File: config.mk
export PLATFORM = ihp-sg13g2
export DESIGN_NAME = result_drain
export DESIGN_NICKNAME = d
export VERILOG_FILES = /design/src/rtl/result_drain_pkg.sv /design/src/rtl/result_drain.sv
export SDC_FILE = /design/constraint.sdc
export NUM_CORES = 1
export LEC_CHECK = 0
export BUFFER_PORTS_ARGS = -buffer_cell sg13g2_buf_4
export CAP_MARGIN = 20
export CELL_PAD_IN_SITES_DETAIL_PLACEMENT = 0
export CELL_PAD_IN_SITES_GLOBAL_PLACEMENT = 2
export CORE_MARGIN = 20
export CORE_UTILIZATION = 37
export CTS_CLUSTER_DIAMETER = 150
export DETAILED_ROUTE_END_ITERATION = 10
export PLACE_DENSITY = 0.78
export SLEW_MARGIN = 20
export SYNTH_ARGS = -nofsm -noshare
export SYNTH_HDL_FRONTEND = slang
export SYNTH_SLANG_ARGS = --single-unit
File: constraint.sdc
create_clock -name clk -period 1.2 [get_ports clk]
set_input_delay 0.24 -clock clk [delete_from_list [all_inputs] [get_ports clk]]
set_output_delay 0.24 -clock clk [all_outputs]
set_load 0.02 [all_outputs]
File: src/rtl/result_drain_pkg.sv
// Shared constants for the result drain: the MMU feed cycle indices
// (common with control_unit) and the drain state encodings.
package result_drain_pkg;

  localparam logic [2:0] CYC_C00     = 3'd2;
  localparam logic [2:0] CYC_C01_C10 = 3'd3;
  localparam logic [2:0] CYC_C11     = 3'd4;

  typedef enum logic [1:0] {
    S_IDLE    = 2'b00,
    S_CAPTURE = 2'b01,
    S_DRAIN   = 2'b10
  } state_t;

endpackage

File: src/rtl/result_drain.sv
// Captures the four 2x2 MMU results during the feed sequence and streams
// them to the host one byte per read strobe, MSB-first, c00..c11.
module result_drain
  import result_drain_pkg::*;
#(
  parameter int ACC_W = 16
) (
  input  logic             clk,
  input  logic             rst,
  input  logic             mmu_en,
  input  logic [2:0]       mmu_cycle,
  input  logic [ACC_W-1:0] c00,
  input  logic [ACC_W-1:0] c01,
  input  logic [ACC_W-1:0] c10,
  input  logic [ACC_W-1:0] c11,
  input  logic             read_en,
  output logic [7:0]       data_out,
  output logic             data_valid,
  output logic             overrun,
  output logic [1:0]       state_out
);

  localparam int NBYTES = 4 * ACC_W / 8;
  localparam int IDX_W  = (NBYTES > 1) ? $clog2(NBYTES) : 1;

  state_t             state;
  logic [ACC_W-1:0]   buf0, buf1, buf2, buf3;
  logic [IDX_W-1:0]   byte_idx;
  logic [IDX_W-1:0]   next_idx;
  logic [4*ACC_W-1:0] all_bufs;
  logic [7:0]         next_byte;

  assign all_bufs  = {buf0, buf1, buf2, buf3};
  assign next_idx  = byte_idx + IDX_W'(1);
  assign state_out = state;

  // Byte k of the concatenation, counted from the MSB end
  always_comb begin
    next_byte = '0;
    for (int k = 0; k < NBYTES; k++) begin
      if (next_idx == IDX_W'(k)) next_byte = all_bufs[8*(NBYTES-1-k) +: 8];
    end
  end

  always_ff @(posedge clk) begin
    if (rst) begin
      state      <= S_IDLE;
      buf0       <= '0;
      buf1       <= '0;
      buf2       <= '0;
      buf3       <= '0;
      byte_idx   <= '0;
      data_out   <= '0;
      data_valid <= 1'b0;
      overrun    <= 1'b0;
    end else begin
      case (state)
        S_IDLE: begin
          if (mmu_en && mmu_cycle == CYC_C00) begin
            buf0    <= c00;
            overrun <= 1'b0;
            state   <= S_CAPTURE;
          end
        end
        S_CAPTURE: begin
          if (!mmu_en) begin
            buf0  <= '0;
            buf1  <= '0;
            buf2  <= '0;
            buf3  <= '0;
            state <= S_IDLE;
          end else if (mmu_cycle == CYC_C01_C10) begin
            buf1 <= c01;
            buf2 <= c10;
          end else if (mmu_cycle == CYC_C11) begin
            // buf0 is already settled, so the first byte can be presented now
            buf3       <= c11;
            byte_idx   <= '0;
            data_out   <= buf0[ACC_W-1 -: 8];
            data_valid <= 1'b1;
            state      <= S_DRAIN;
          end
        end
        S_DRAIN: begin
          if (mmu_en && mmu_cycle == CYC_C00) overrun <= 1'b1;
          if (read_en && data_valid) begin
            if (byte_idx == IDX_W'(NBYTES-1)) begin
              data_valid <= 1'b0;
              data_out   <= '0;
              state      <= S_IDLE;
            end else begin
              byte_idx <= next_idx;
              data_out <= next_byte;
            end
          end
        end
        default: begin
          data_valid <= 1'b0;
          data_out   <= '0;
          state      <= S_IDLE;
        end
      endcase
    end
  end

endmodule

==> summary.txt, run 1 <==
Place
  – HPWL Detailed: 13.00 mm
  – Dpl cell area: 0.009068 mm²
  – Place WS: -0.005036 ns
  – Final GP Congestion: 0.5080
  – IO buf count: 82

Timing
  – Slew Viols, Final: 0
  – Max-fanout violation count: 1
  – Unrepaired setup endpoints after global routing: false
  – Fmax achieved: 0.9105 GHz
  – Final WS setup: 0.1017 ns
  – Clock Skews: 0.002913 ns
  – Final worst-path cycle share: between 90% and 100%
  – Period minus WS final: 1.098 ns
  – Slew @ Worst Pin: 0.2286 ns
  – Final hold violations: 0
  – Final setup viols: 0
  – Worst rel slew slack: roughly 91%
  – Final hold slack: roughly 0.065 ns

Final layout
  – Share of post-route cells with drive strength above 1: between 20% and 30%
  – FF/Latch Area: just under 0.004 mm²
  – Multi-input logic area: about 0.0027 mm²
  – Syn-to-layout area delta: 34.48%
  – Fillers: about 1,100
  – Final Core Density: a little over half
  – Antenna diodes: 0
  – # nets final: 678
  – Design Area, Final: 0.009482 mm²

Die
  – Initial core utilization: 38.69%
  – Total core area: 0.01823 mm²
  – Number of well taps: 0
  – I/O pin total: 83
  – Die area: 0.03170 mm²
  – Row cnt: 35
  – Die width: 178.0 µm
  – Die Height: 178.0 µm

Clocking
  – Clock Tree Root: buf_4
  – CTS buffer count: 17
  – TritonCTS clock tree: built
  – CTS H-tree lvls: 4
  – Clock Pin Slew Worst Setup and Hold Paths: 0.03 ns
  – Maximum root-to-sink buffer count: 2
  – Worst-Skew Late Latency: 0.33 ns
  – CTS sink count: 79

Power
  – Combinational Power Share: 4.9%
  – Power per Cell Area: around 590 mW/mm²
  – Seq pwr share: roughly two thirds
  – Int Pwr: 4.741 mW
  – Clock share of power: 30.5%
  – Power, Total: 5.556 mW
  – Switching Share: 14.67%
  – Peak VDD IR: 9.871 mV
  – Leak Pwr: 600.1 nW
  – Net load switching power: roughly 0.8 mW

Status
  – Status: complete, but fails checks
  – Failing checks: fanout limit

Global route
  – Largest net degree at the start of global routing: 17
  – Initial antenna violation count: 0
  – Global-route wire length before repair: around 25 mm
  – Vias in the first global route: 3,700
  – GRT Total Usage: 7.110%
  – Grt total ovfl: 0

Yosys
  – Mapped Cells: 396
  – Avg Synthesized Cell Area: 17.80 µm²
  – Post-synthesis cell type count: 30
  – FF+latch count, synth: 79
  – Top cells by area, synth: dfrbpq_1 55%, a22oi_1 9.4%, nor2_1 5.5%, o21ai_1 5.0%, mux2_1 4.9%
  – Sequential area share after synthesis: 54.91%
  – Synth Warn #: 1
  – Synth top area share: between 50% and 60%
  – Most frequent cell after synthesis: dfrbpq_1
  – Synth Cell Area: between 0.007 and 0.008 mm²
  – Dominant cell type by area after synthesis: dfrbpq_1
  – Commonest cells in the netlist: 79 x dfrbpq_1, 61 x a22oi_1, 53 x nor2_1, 39 x o21ai_1, 32 x nand2_1
  – Ys flop type: dfrbpq_1

Detailed routing
  – Number of remaining DRC errors: 0
  – Routed WL: 15.88 mm
  – Via/cell ratio: ~5.3
  – Drt initial violations: 89
  – WL/cell: around 26 µm
  – DRT antenna net count: 0
  – DRT Pass-1 Iters: 4
  – Via count: 3,232

Worst setup path
  – CP Max Fanout: 7
  – CP Data Arrival Time: 1.31 ns
  – Reg2reg setup slack: 0.10 ns
  – CP required: about 1.4 ns
  – Critical Path Start Type: flip-flop
  – Worst setup EP type: flip-flop
  – Setup CP Type: flip-flop to flip-flop

Run
  – MaxCap Viol Count: 0

Hold path
  – Class of the worst hold path: input port to flip-flop
cells by family (layout without fill, tap and decap cells):
logic type	Yosys count	in the layout	synth area share [%]
other cells	1	79	0.1030
buf+inv	51	183	6.152
simple gates	125	125	14.75
flops	79	79	54.91
mux	23	23	7.053
compound gates	117	117	17.03
final timing paths:
kind	startpoint	to	depth (start not counted)
hold reg to reg	buf0[12]$_SDFFE_PP0P_	buf0[12]$_SDFFE_PP0P_	2
setup reg to reg	byte_idx[1]$_SDFFE_PP0P_	data_out[4]$_SDFFE_PP0P_	6
hold / removal	c00[9]	buf0[9]$_SDFFE_PP0P_	3
setup / recovery	byte_idx[1]$_SDFFE_PP0P_	data_out[4]$_SDFFE_PP0P_	6
power by group through the flow:
stage | combinational [mW] | sequential (mW) | clock [mW]
after global placement | 0.268 | 3.63 | 0
final | 0.270 | 3.59 | 1.69
after CTS | 0.271 | 3.59 | 1.74
after global routing | 0.299 | 3.59 | 1.87
after floorplan | 0.0976 | 3.63 | 0
after detailed placement | 0.270 | 3.63 | 0
area by class of cell:
cell class,instances,area share (%)
Sequential cell,79,40.83
Tie cell,79,6.047
Timing Repair Buffer,143,18.77
Inverter,22,1.263
Clock inverter,1,0.05741
Clock buffer,17,4.133
Multi-Input combinational cell,265,28.89
flip-flops by register name (all words and copies together), names as in the netlist:
signal and count:
buf0 16, buf1 16, buf2 16, buf3 16, data_out 8, byte_idx 3, state_out 2, data_valid 1
overrun 1
critical path: stages (launching register included):
cell	delay [ns]
dfrbpq_1	0.25
buf_4	0.18
mux2_1	0.18
nand2_1	0.04
a21oi_1	0.09
o21ai_1	0.16
o21ai_1	0.06
per-stage QoR:
stage	setup TNS (ns)	cells
after floorplan	0	474
after global placement	0	586
after detailed placement	-0.006863	586
after CTS	0	604
after global routing	0	606
final	0	606
repair_timing:
| item | CTS | global route |
|---|---|---|
| resized for setup | 0 | 2 |
| hold buffers | 0 | 0 |
| setup buffers | 0 | 2 |
| setup endpoints to repair | 0 | 21 |
routing by layer:
metal	GRT usage, %	wire length [µm]	vias up
Metal2	17.29	8540	1397
Metal5	0	0	-
Metal4	0	157	0
Metal1	-	-	1805
Metal3	11.76	7178	30
placed cells by master, fill, tap and decap left out, types with 2 or more instances in the layout:
cell type and instances:
a21o_1 4, a21oi_1 10, a221oi_1 2, a22oi_1 61
and2_1 4, and3_1 2, buf_1 41, buf_2 8
buf_4 90, buf_8 21, dfrbpq_1 78, inv_1 23
mux2_1 19, mux4_1 4, nand2_1 32, nand2b_1 3
nand2b_2 2, nand3_1 8, nor2_1 53, nor2b_1 6
nor2b_2 3, nor3_1 2, o21ai_1 39, or2_1 4
tiehi 79
(Power assumes the default switching activity.)
==> run 2, diff against run 1 <==
PLACE_DENSITY = 0.92   (was 0.78)
==> run 2 against run 1 <==
  * The run still ends with fanout limit unresolved
  * Worst hold slack got worse by 0.021 ns
  * Die area unchanged
  * Global-route usage decreased by 0.19 points
  * Clock skew about the same
  * Critical path depth unchanged
  * Combinational power about the same
  * Sequential power about the same
  * Cell count increased by 0.33%
  * Via count increased by 1.5%
  * Count of clock-buffer cells in the layout unchanged
  * Final area increased by 0.17%
  * Highest routed layer is now Metal5
==> summary.txt, run 2 (synthesis results as in run 1) <==
Worst setup path
  – Slowest stage cell on the critical path: dfrbpq_1
  – Cell chain of the critical path: buf_2, mux2_1, nor2_1, nor3_1, o21ai_1, o21ai_1
  – Critical Path Start Type: flip-flop
  – Worst setup EP type: flip-flop
  – CP max stage delay: 0.29 ns (+0.04 ns)
  – Setup CP Type: flip-flop to flip-flop
  – Cell mode on critical path: o21ai_1
  – CP Data Arrival Time: 1.32 ns (about the same)
  – CP required: 1.41 ns (about the same)
  – CP Max Fanout: 8 (+1)

Detailed routing
  – Drt initial violations: 126 (+42%)
  – DRT Pass-1 Iters: 4 (unchanged)
  – Number of remaining DRC errors: 0 (unchanged)
  – WL/cell: 25.45 µm (-2.9%)
  – DRT antenna net count: 0 (unchanged)
  – Via/cell ratio: 5.395 (+1.2%)
  – Routed WL: 15.47 mm (-2.5%)
  – Via count: 3,280 (+1.5%)

Timing
  – Final WS setup: 0.09186 ns (-0.009819 ns)
  – Fmax achieved: 0.9024 GHz (-0.89%)
  – Slew @ Worst Pin: 0.2262 ns (-0.002372 ns)
  – Final setup viols: 0 (unchanged)
  – Clock Skews: 0.003295 ns (+0.0003818 ns)
  – Worst rel slew slack: 90.98% (+0.095 points)
  – Period minus WS final: 1.108 ns (+0.009819 ns)
  – Slew Viols, Final: 0 (unchanged)
  – Final worst-path cycle share: 92.35% (+0.82 points)
  – Max-fanout violation count: 1 (unchanged)
  – Final hold violations: 0 (unchanged)
  – Final TNS setup: 0 ns (unchanged)
  – Unrepaired setup endpoints after global routing: false
  – Final hold slack: 0.04470 ns (-0.02061 ns)

Final layout
  – Design Area, Final: 0.009498 mm² (+0.17%)
  – Multi-input logic area: 0.002742 mm² (about the same)
  – Syn-to-layout area delta: 34.71%
  – Most common cell after layout, fill and taps aside: buf_4
  – FF/Latch Area: 0.003872 mm² (unchanged)
  – Most frequent cells in the layout: 86 x buf_4, 79 x tiehi, 78 x dfrbpq_1, 61 x a22oi_1, 53 x nor2_1
  – Antenna diodes: 0 (unchanged)
  – Share of post-route cells with drive strength above 1: 22.20% (+0.75 points)
  – # nets final: 680 (+0.29%)
  – Fillers: 1,049 (-0.38%)

Power
  – Peak VDD IR: 10.62 mV (+7.6%)
  – Power per Cell Area: 584.9 mW/mm² (-0.20%)
  – Leak Pwr: 598.8 nW (-0.22%)
  – Power, Total: 5.555 mW (about the same)

Die
  – Die Height: 178.0 µm (unchanged)
  – I/O pin total: 83 (unchanged)
  – Initial core utilization: 38.69% (unchanged)
  – Row cnt: 35 (unchanged)
  – Total core area: 0.01823 mm² (unchanged)
  – Die width: 178.0 µm (unchanged)
  – Number of well taps: 0 (unchanged)
  – Die area: 0.03170 mm² (unchanged)

Global route
  – Grt total ovfl: 0 (unchanged)
  – Vias in the first global route: 3,639 (-1.6%)
  – Largest net degree at the start of global routing: 17 (unchanged)
  – Global-route wire length before repair: 24.06 mm (-3.4%)
  – Initial antenna violation count: 0 (unchanged)
  – GRT Total Usage: 6.925% (-0.19 points)

Place
  – Place WS: -0.03198 ns (-0.02695 ns)
  – HPWL Detailed: 12.78 mm (-1.7%)
  – IO buf count: 82 (unchanged)
  – Final GP Congestion: 0.5203 (+2.4%)
  – Dpl cell area: 0.009065 mm² (about the same)

Run
  – MaxCap Viol Count: 0 (unchanged)

Clocking
  – Clock Tree Root: buf_4
  – CTS H-tree lvls: 4 (unchanged)
  – Post-cts hold buffer count: 0 (unchanged)
  – TritonCTS clock tree: built
  – CTS sink count: 79 (unchanged)
  – Maximum root-to-sink buffer count: 2 (unchanged)
  – Clock Pin Slew Worst Setup and Hold Paths: 0.04 ns (about the same)
  – Worst-Skew Late Latency: 0.34 ns (about the same)
  – CTS buffer count: 17 (unchanged)

Hold path
  – Class of the worst hold path: input port to flip-flop

Status
  – Status: complete, but fails checks
  – Failing checks: fanout limit
run 2: layer usage:
metal,up-vias,global-route usage (%),wire (µm)
Metal2,1441,17.01,8352
Metal1,1808,-,-
Metal5,-,0,4
Metal3,29,11.33,7003
Metal4,2,0,112
run 2: path summary, 6_finish.rpt:
path,from,endpoint,slack [ns],cells past startpoint
worst max-delay path,byte_idx[1]$_SDFFE_PP0P_,data_out[0]$_SDFFE_PP0P_,0.09,6
worst min register to register,buf0[11]$_SDFFE_PP0P_,buf0[11]$_SDFFE_PP0P_,0.30,2
worst min-delay path,rst,data_valid$_SDFFE_PP0P_,0.04,2
worst max register to register,byte_idx[1]$_SDFFE_PP0P_,data_out[0]$_SDFFE_PP0P_,0.09,6
run 2: stage by stage:
stage | util (%) | std cells
2_1_floorplan | - | 474
3_3_place_gp | 49.74 | 588
3_5_place_dp | 49.74 | 588
4_1_cts | 51.92 | 606
5_1_grt | 52.12 | 608
6_report | 52.12 | 608
run 2: report_power, final:
part,internal (mW),switching (mW),total (mW)
Sequential,3.58,0.00853,3.59
Combinational,0.149,0.123,0.272
Clock,1.01,0.683,1.69
Total,4.74,0.814,5.56
run 2: final cells by class:
cell class / count / area share, %
repair buffers: 145 / 18.89
multi-input cells: 265 / 28.86
tie cells: 79 / 6.036
inverters: 22 / 1.261
clock inverters: 1 / 0.05731
clock buffers: 17 / 4.126
flip-flops and latches: 79 / 40.76
run 2: worst max-delay path: cells and delay by family, from the launching register on:
| family | cells | cell delay [ns] |
|---|---|---|
| flops | 1 | 0.29 |
| compound gates | 2 | 0.21 |
| buf+inv | 1 | 0.19 |
| mux | 1 | 0.18 |
| simple gates | 2 | 0.12 |
run 2: what timing repair did:
| item | CTS | global route |
|---|---|---|
| setup buffers | 0 | 2 |
| resized for setup | 0 | 4 |
| setup endpoints to repair | 0 | 28 |
==> run 3, diff against run 2 <==
REMOVE_ABC_BUFFERS = 1   (was default)
==> run 3 against run 2 <==
  * The flow still finishes with violations (fanout limit)
  * Register-to-register slack about the same
  * Worst hold slack improved by 0.018 ns
  * First-iteration DRC count decreased by 3.2%
  * Critical endpoint is now data_out[3]$_SDFFE_PP0P_
==> summary.txt, run 3 (synthesis results as in run 1) <==
Global route
  – Largest net degree at the start of global routing: 17 (unchanged)
  – Global-route wire length before repair: 24.31 mm (+1.0%)
  – Grt total ovfl: 0 (unchanged)
  – GRT Total Usage: 6.912% (-0.013 points)
  – Initial antenna violation count: 0 (unchanged)
  – Vias in the first global route: 3,668 (+0.80%)

Hold path
  – Hold EP: buf0[13]$_SDFFE_PP0P_
  – Worst hold start: c00[13]
  – Class of the worst hold path: input port to flip-flop
  – Worst hold stages: 3 (+1)

Timing
  – Fmax achieved: 0.8931 GHz (-1.0%)
  – Final hold slack: 0.06223 ns (+0.01753 ns)
  – Unrepaired setup endpoints after global routing: false
  – Max-fanout violation count: 1 (unchanged)
  – Worst rel slew slack: 90.79% (-0.19 points)
  – Final setup viols: 0 (unchanged)
  – Final worst-path cycle share: 93.31% (+0.96 points)
  – Slew Viols, Final: 0 (unchanged)
  – Clock Skews: 0.006091 ns (+0.002795 ns)
  – Slew @ Worst Pin: 0.2310 ns (+0.004806 ns)
  – Final hold violations: 0 (unchanged)
  – Period minus WS final: 1.120 ns (+0.01156 ns)

Status
  – Status: complete, but fails checks
  – Failing checks: fanout limit

Detailed routing
  – DRT antenna net count: 0 (unchanged)
  – DRT Pass-1 Iters: 6 (+2)
  – Drt initial violations: 122 (-3.2%)
  – Via count: 3,347 (+2.0%)
  – Routed WL: 15.62 mm (+0.98%)
  – WL/cell: 25.82 µm (+1.5%)
  – Via/cell ratio: 5.532 (+2.5%)
  – Number of remaining DRC errors: 0 (unchanged)
  – Routed wl Metal3: 7.073 mm (+1.0%)
  – Metal2 WL: 8.325 mm (-0.32%)
  – Wire length on Metal4: 224 µm (+100%)

Worst setup path
  – CP Data Arrival Time: 1.33 ns (about the same)
  – Slowest stage cell on the critical path: dfrbpq_2
  – Reg2reg path depth: 6 (unchanged)
  – R2r endpoint: data_out[3]$_SDFFE_PP0P_
  – Critical Path Start Type: flip-flop
  – CP max stage delay: 0.22 ns (-0.07 ns)
  – R2R Path Start: state_out[0]$_SDFFE_PP0P_
  – CP delay by family, top: flip-flops
  – Reg2reg setup slack: 0.08 ns (about the same)
  – WP buf/inv: 2 (+1)
  – CP Max Fanout: 8 (unchanged)
  – Setup CP Type: flip-flop to flip-flop
  – Cell chain of the critical path: inv_1, nor4_2, buf_8, mux2_1, a22oi_1, o21ai_1
  – Worst setup EP type: flip-flop
  – CP required: 1.41 ns (about the same)

Final layout
  – Most common cell after layout, fill and taps aside: buf_4
  – Syn-to-layout area delta: 35.54%
  – Most frequent cells in the layout: 89 x buf_4, 79 x tiehi, 78 x dfrbpq_1, 61 x a22oi_1, 53 x nor2_1
  – # nets final: 677 (-0.44%)
  – Design Area, Final: 0.009556 mm² (+0.61%)
  – FF/Latch Area: 0.003872 mm² (unchanged)
  – Fillers: 1,042 (-0.67%)
  – Share of post-route cells with drive strength above 1: 22.64% (+0.44 points)
  – Antenna diodes: 0 (unchanged)
  – Multi-input logic area: 0.002742 mm² (unchanged)

Die
  – Total core area: 0.01823 mm² (unchanged)
  – I/O pin total: 83 (unchanged)
  – Number of well taps: 0 (unchanged)
  – Die area: 0.03170 mm² (unchanged)
  – Initial core utilization: 38.69% (unchanged)
  – Die Height: 178.0 µm (unchanged)
  – Row cnt: 35 (unchanged)
  – Die width: 178.0 µm (unchanged)

Place
  – Final GP Congestion: 0.5223 (+0.38%)
  – HPWL Detailed: 12.60 mm (-1.4%)
  – IO buf count: 82 (unchanged)
  – Dpl cell area: 0.009108 mm² (+0.48%)

Clocking
  – CTS buffer count: 17 (unchanged)
  – TritonCTS clock tree: built
  – Maximum root-to-sink buffer count: 2 (unchanged)
  – Post-cts hold buffer count: 0 (unchanged)
  – Clock Pin Slew Worst Setup and Hold Paths: 0.03 ns (about the same)
  – Worst-Skew Late Latency: 0.33 ns (about the same)
  – Clock Tree Root: buf_4
  – CTS H-tree lvls: 4 (unchanged)
  – CTS sink count: 79 (unchanged)

Power
  – Power, Total: 5.547 mW (-0.14%)
  – Peak VDD IR: 23.35 mV (+120%)
  – Leak Pwr: 601.2 nW (+0.39%)
  – Power per Cell Area: 580.5 mW/mm² (-0.75%)

Run
  – MaxCap Viol Count: 0 (unchanged)
-- run 3: cell types whose count changed in the layout (fill, tap and decap cells not counted) --
cell	before	now
and3_2	1	0
buf_2	15	11
buf_8	22	26
buf_4	86	89
buf_1	39	33
and3_1	2	3
-- run 3: routing by layer --
metal	part of all wire (%)	up-vias	GRT usage, %
Metal1	-	1806	-
Metal2	53	1496	16.72
Metal3	45	45	11.41
Metal4	1.4	0	0.1152
Metal5	0	-	0
-- run 3: repair_timing --
| action | CTS | global route |
|---|---|---|
| gates resized for setup | 0 | 5 |
| pin swaps | 1 | 2 |
| setup endpoints to repair | 1 | 23 |
| setup buffers | 1 | 1 |
-- run 3: worst max-delay path by stage --
stage                                          from                        to  slack (ns)  cells after the start
after floorplan           state_out[0]$_SDFFE_PP0P_  data_out[0]$_SDFFE_PP0P_       -0.07                      5
after global placement                 mmu_cycle[0]      buf3[3]$_SDFFE_PP0P_      -0.002                      7
after detailed placement               mmu_cycle[0]      buf3[3]$_SDFFE_PP0P_       -0.07                      7
after CTS                 state_out[0]$_SDFFE_PP0P_  data_out[3]$_SDFFE_PP0P_        0.02                      6
after global routing      state_out[0]$_SDFFE_PP0P_  data_out[2]$_SDFFE_PP0P_       0.007                      6
final                     state_out[0]$_SDFFE_PP0P_  data_out[3]$_SDFFE_PP0P_        0.08                      6
-- run 3: layout make-up --
type,count,area share (%)
multi-input cells,265,28.69
clock buffers,17,4.101
repair buffers,142,19.38
tie cells,79,6.000
clock inverters,1,0.05696
flip-flops and latches,79,40.52
inverters,22,1.253
-- run 3: stage by stage --
stage	setup slack (ns)	std cells	setup TNS (ns)	util, %
floorplan	-0.07417	445	-0.5240	-
global placement	-0.002410	585	-0.004699	49.98
detailed placement	-0.06753	585	-0.5375	49.98
CTS	0.01545	604	0	52.28
global route	0.007079	605	0	52.43
finish	0.08030	605	0	52.43
-- run 3: power by group --
group	total (mW)	internal [mW]	switching [mW]
Combinational	0.275	0.149	0.125
Clock	1.68	1.01	0.674
Sequential	3.59	3.58	0.00674
-- run 3: worst reg2reg max path: stages (launching register included) --
cell and delay (ns):
dfrbpq_2 0.22, inv_1 0.06, nor4_2 0.22, buf_8 0.15, mux2_1 0.17, a22oi_1 0.10
o21ai_1 0.07
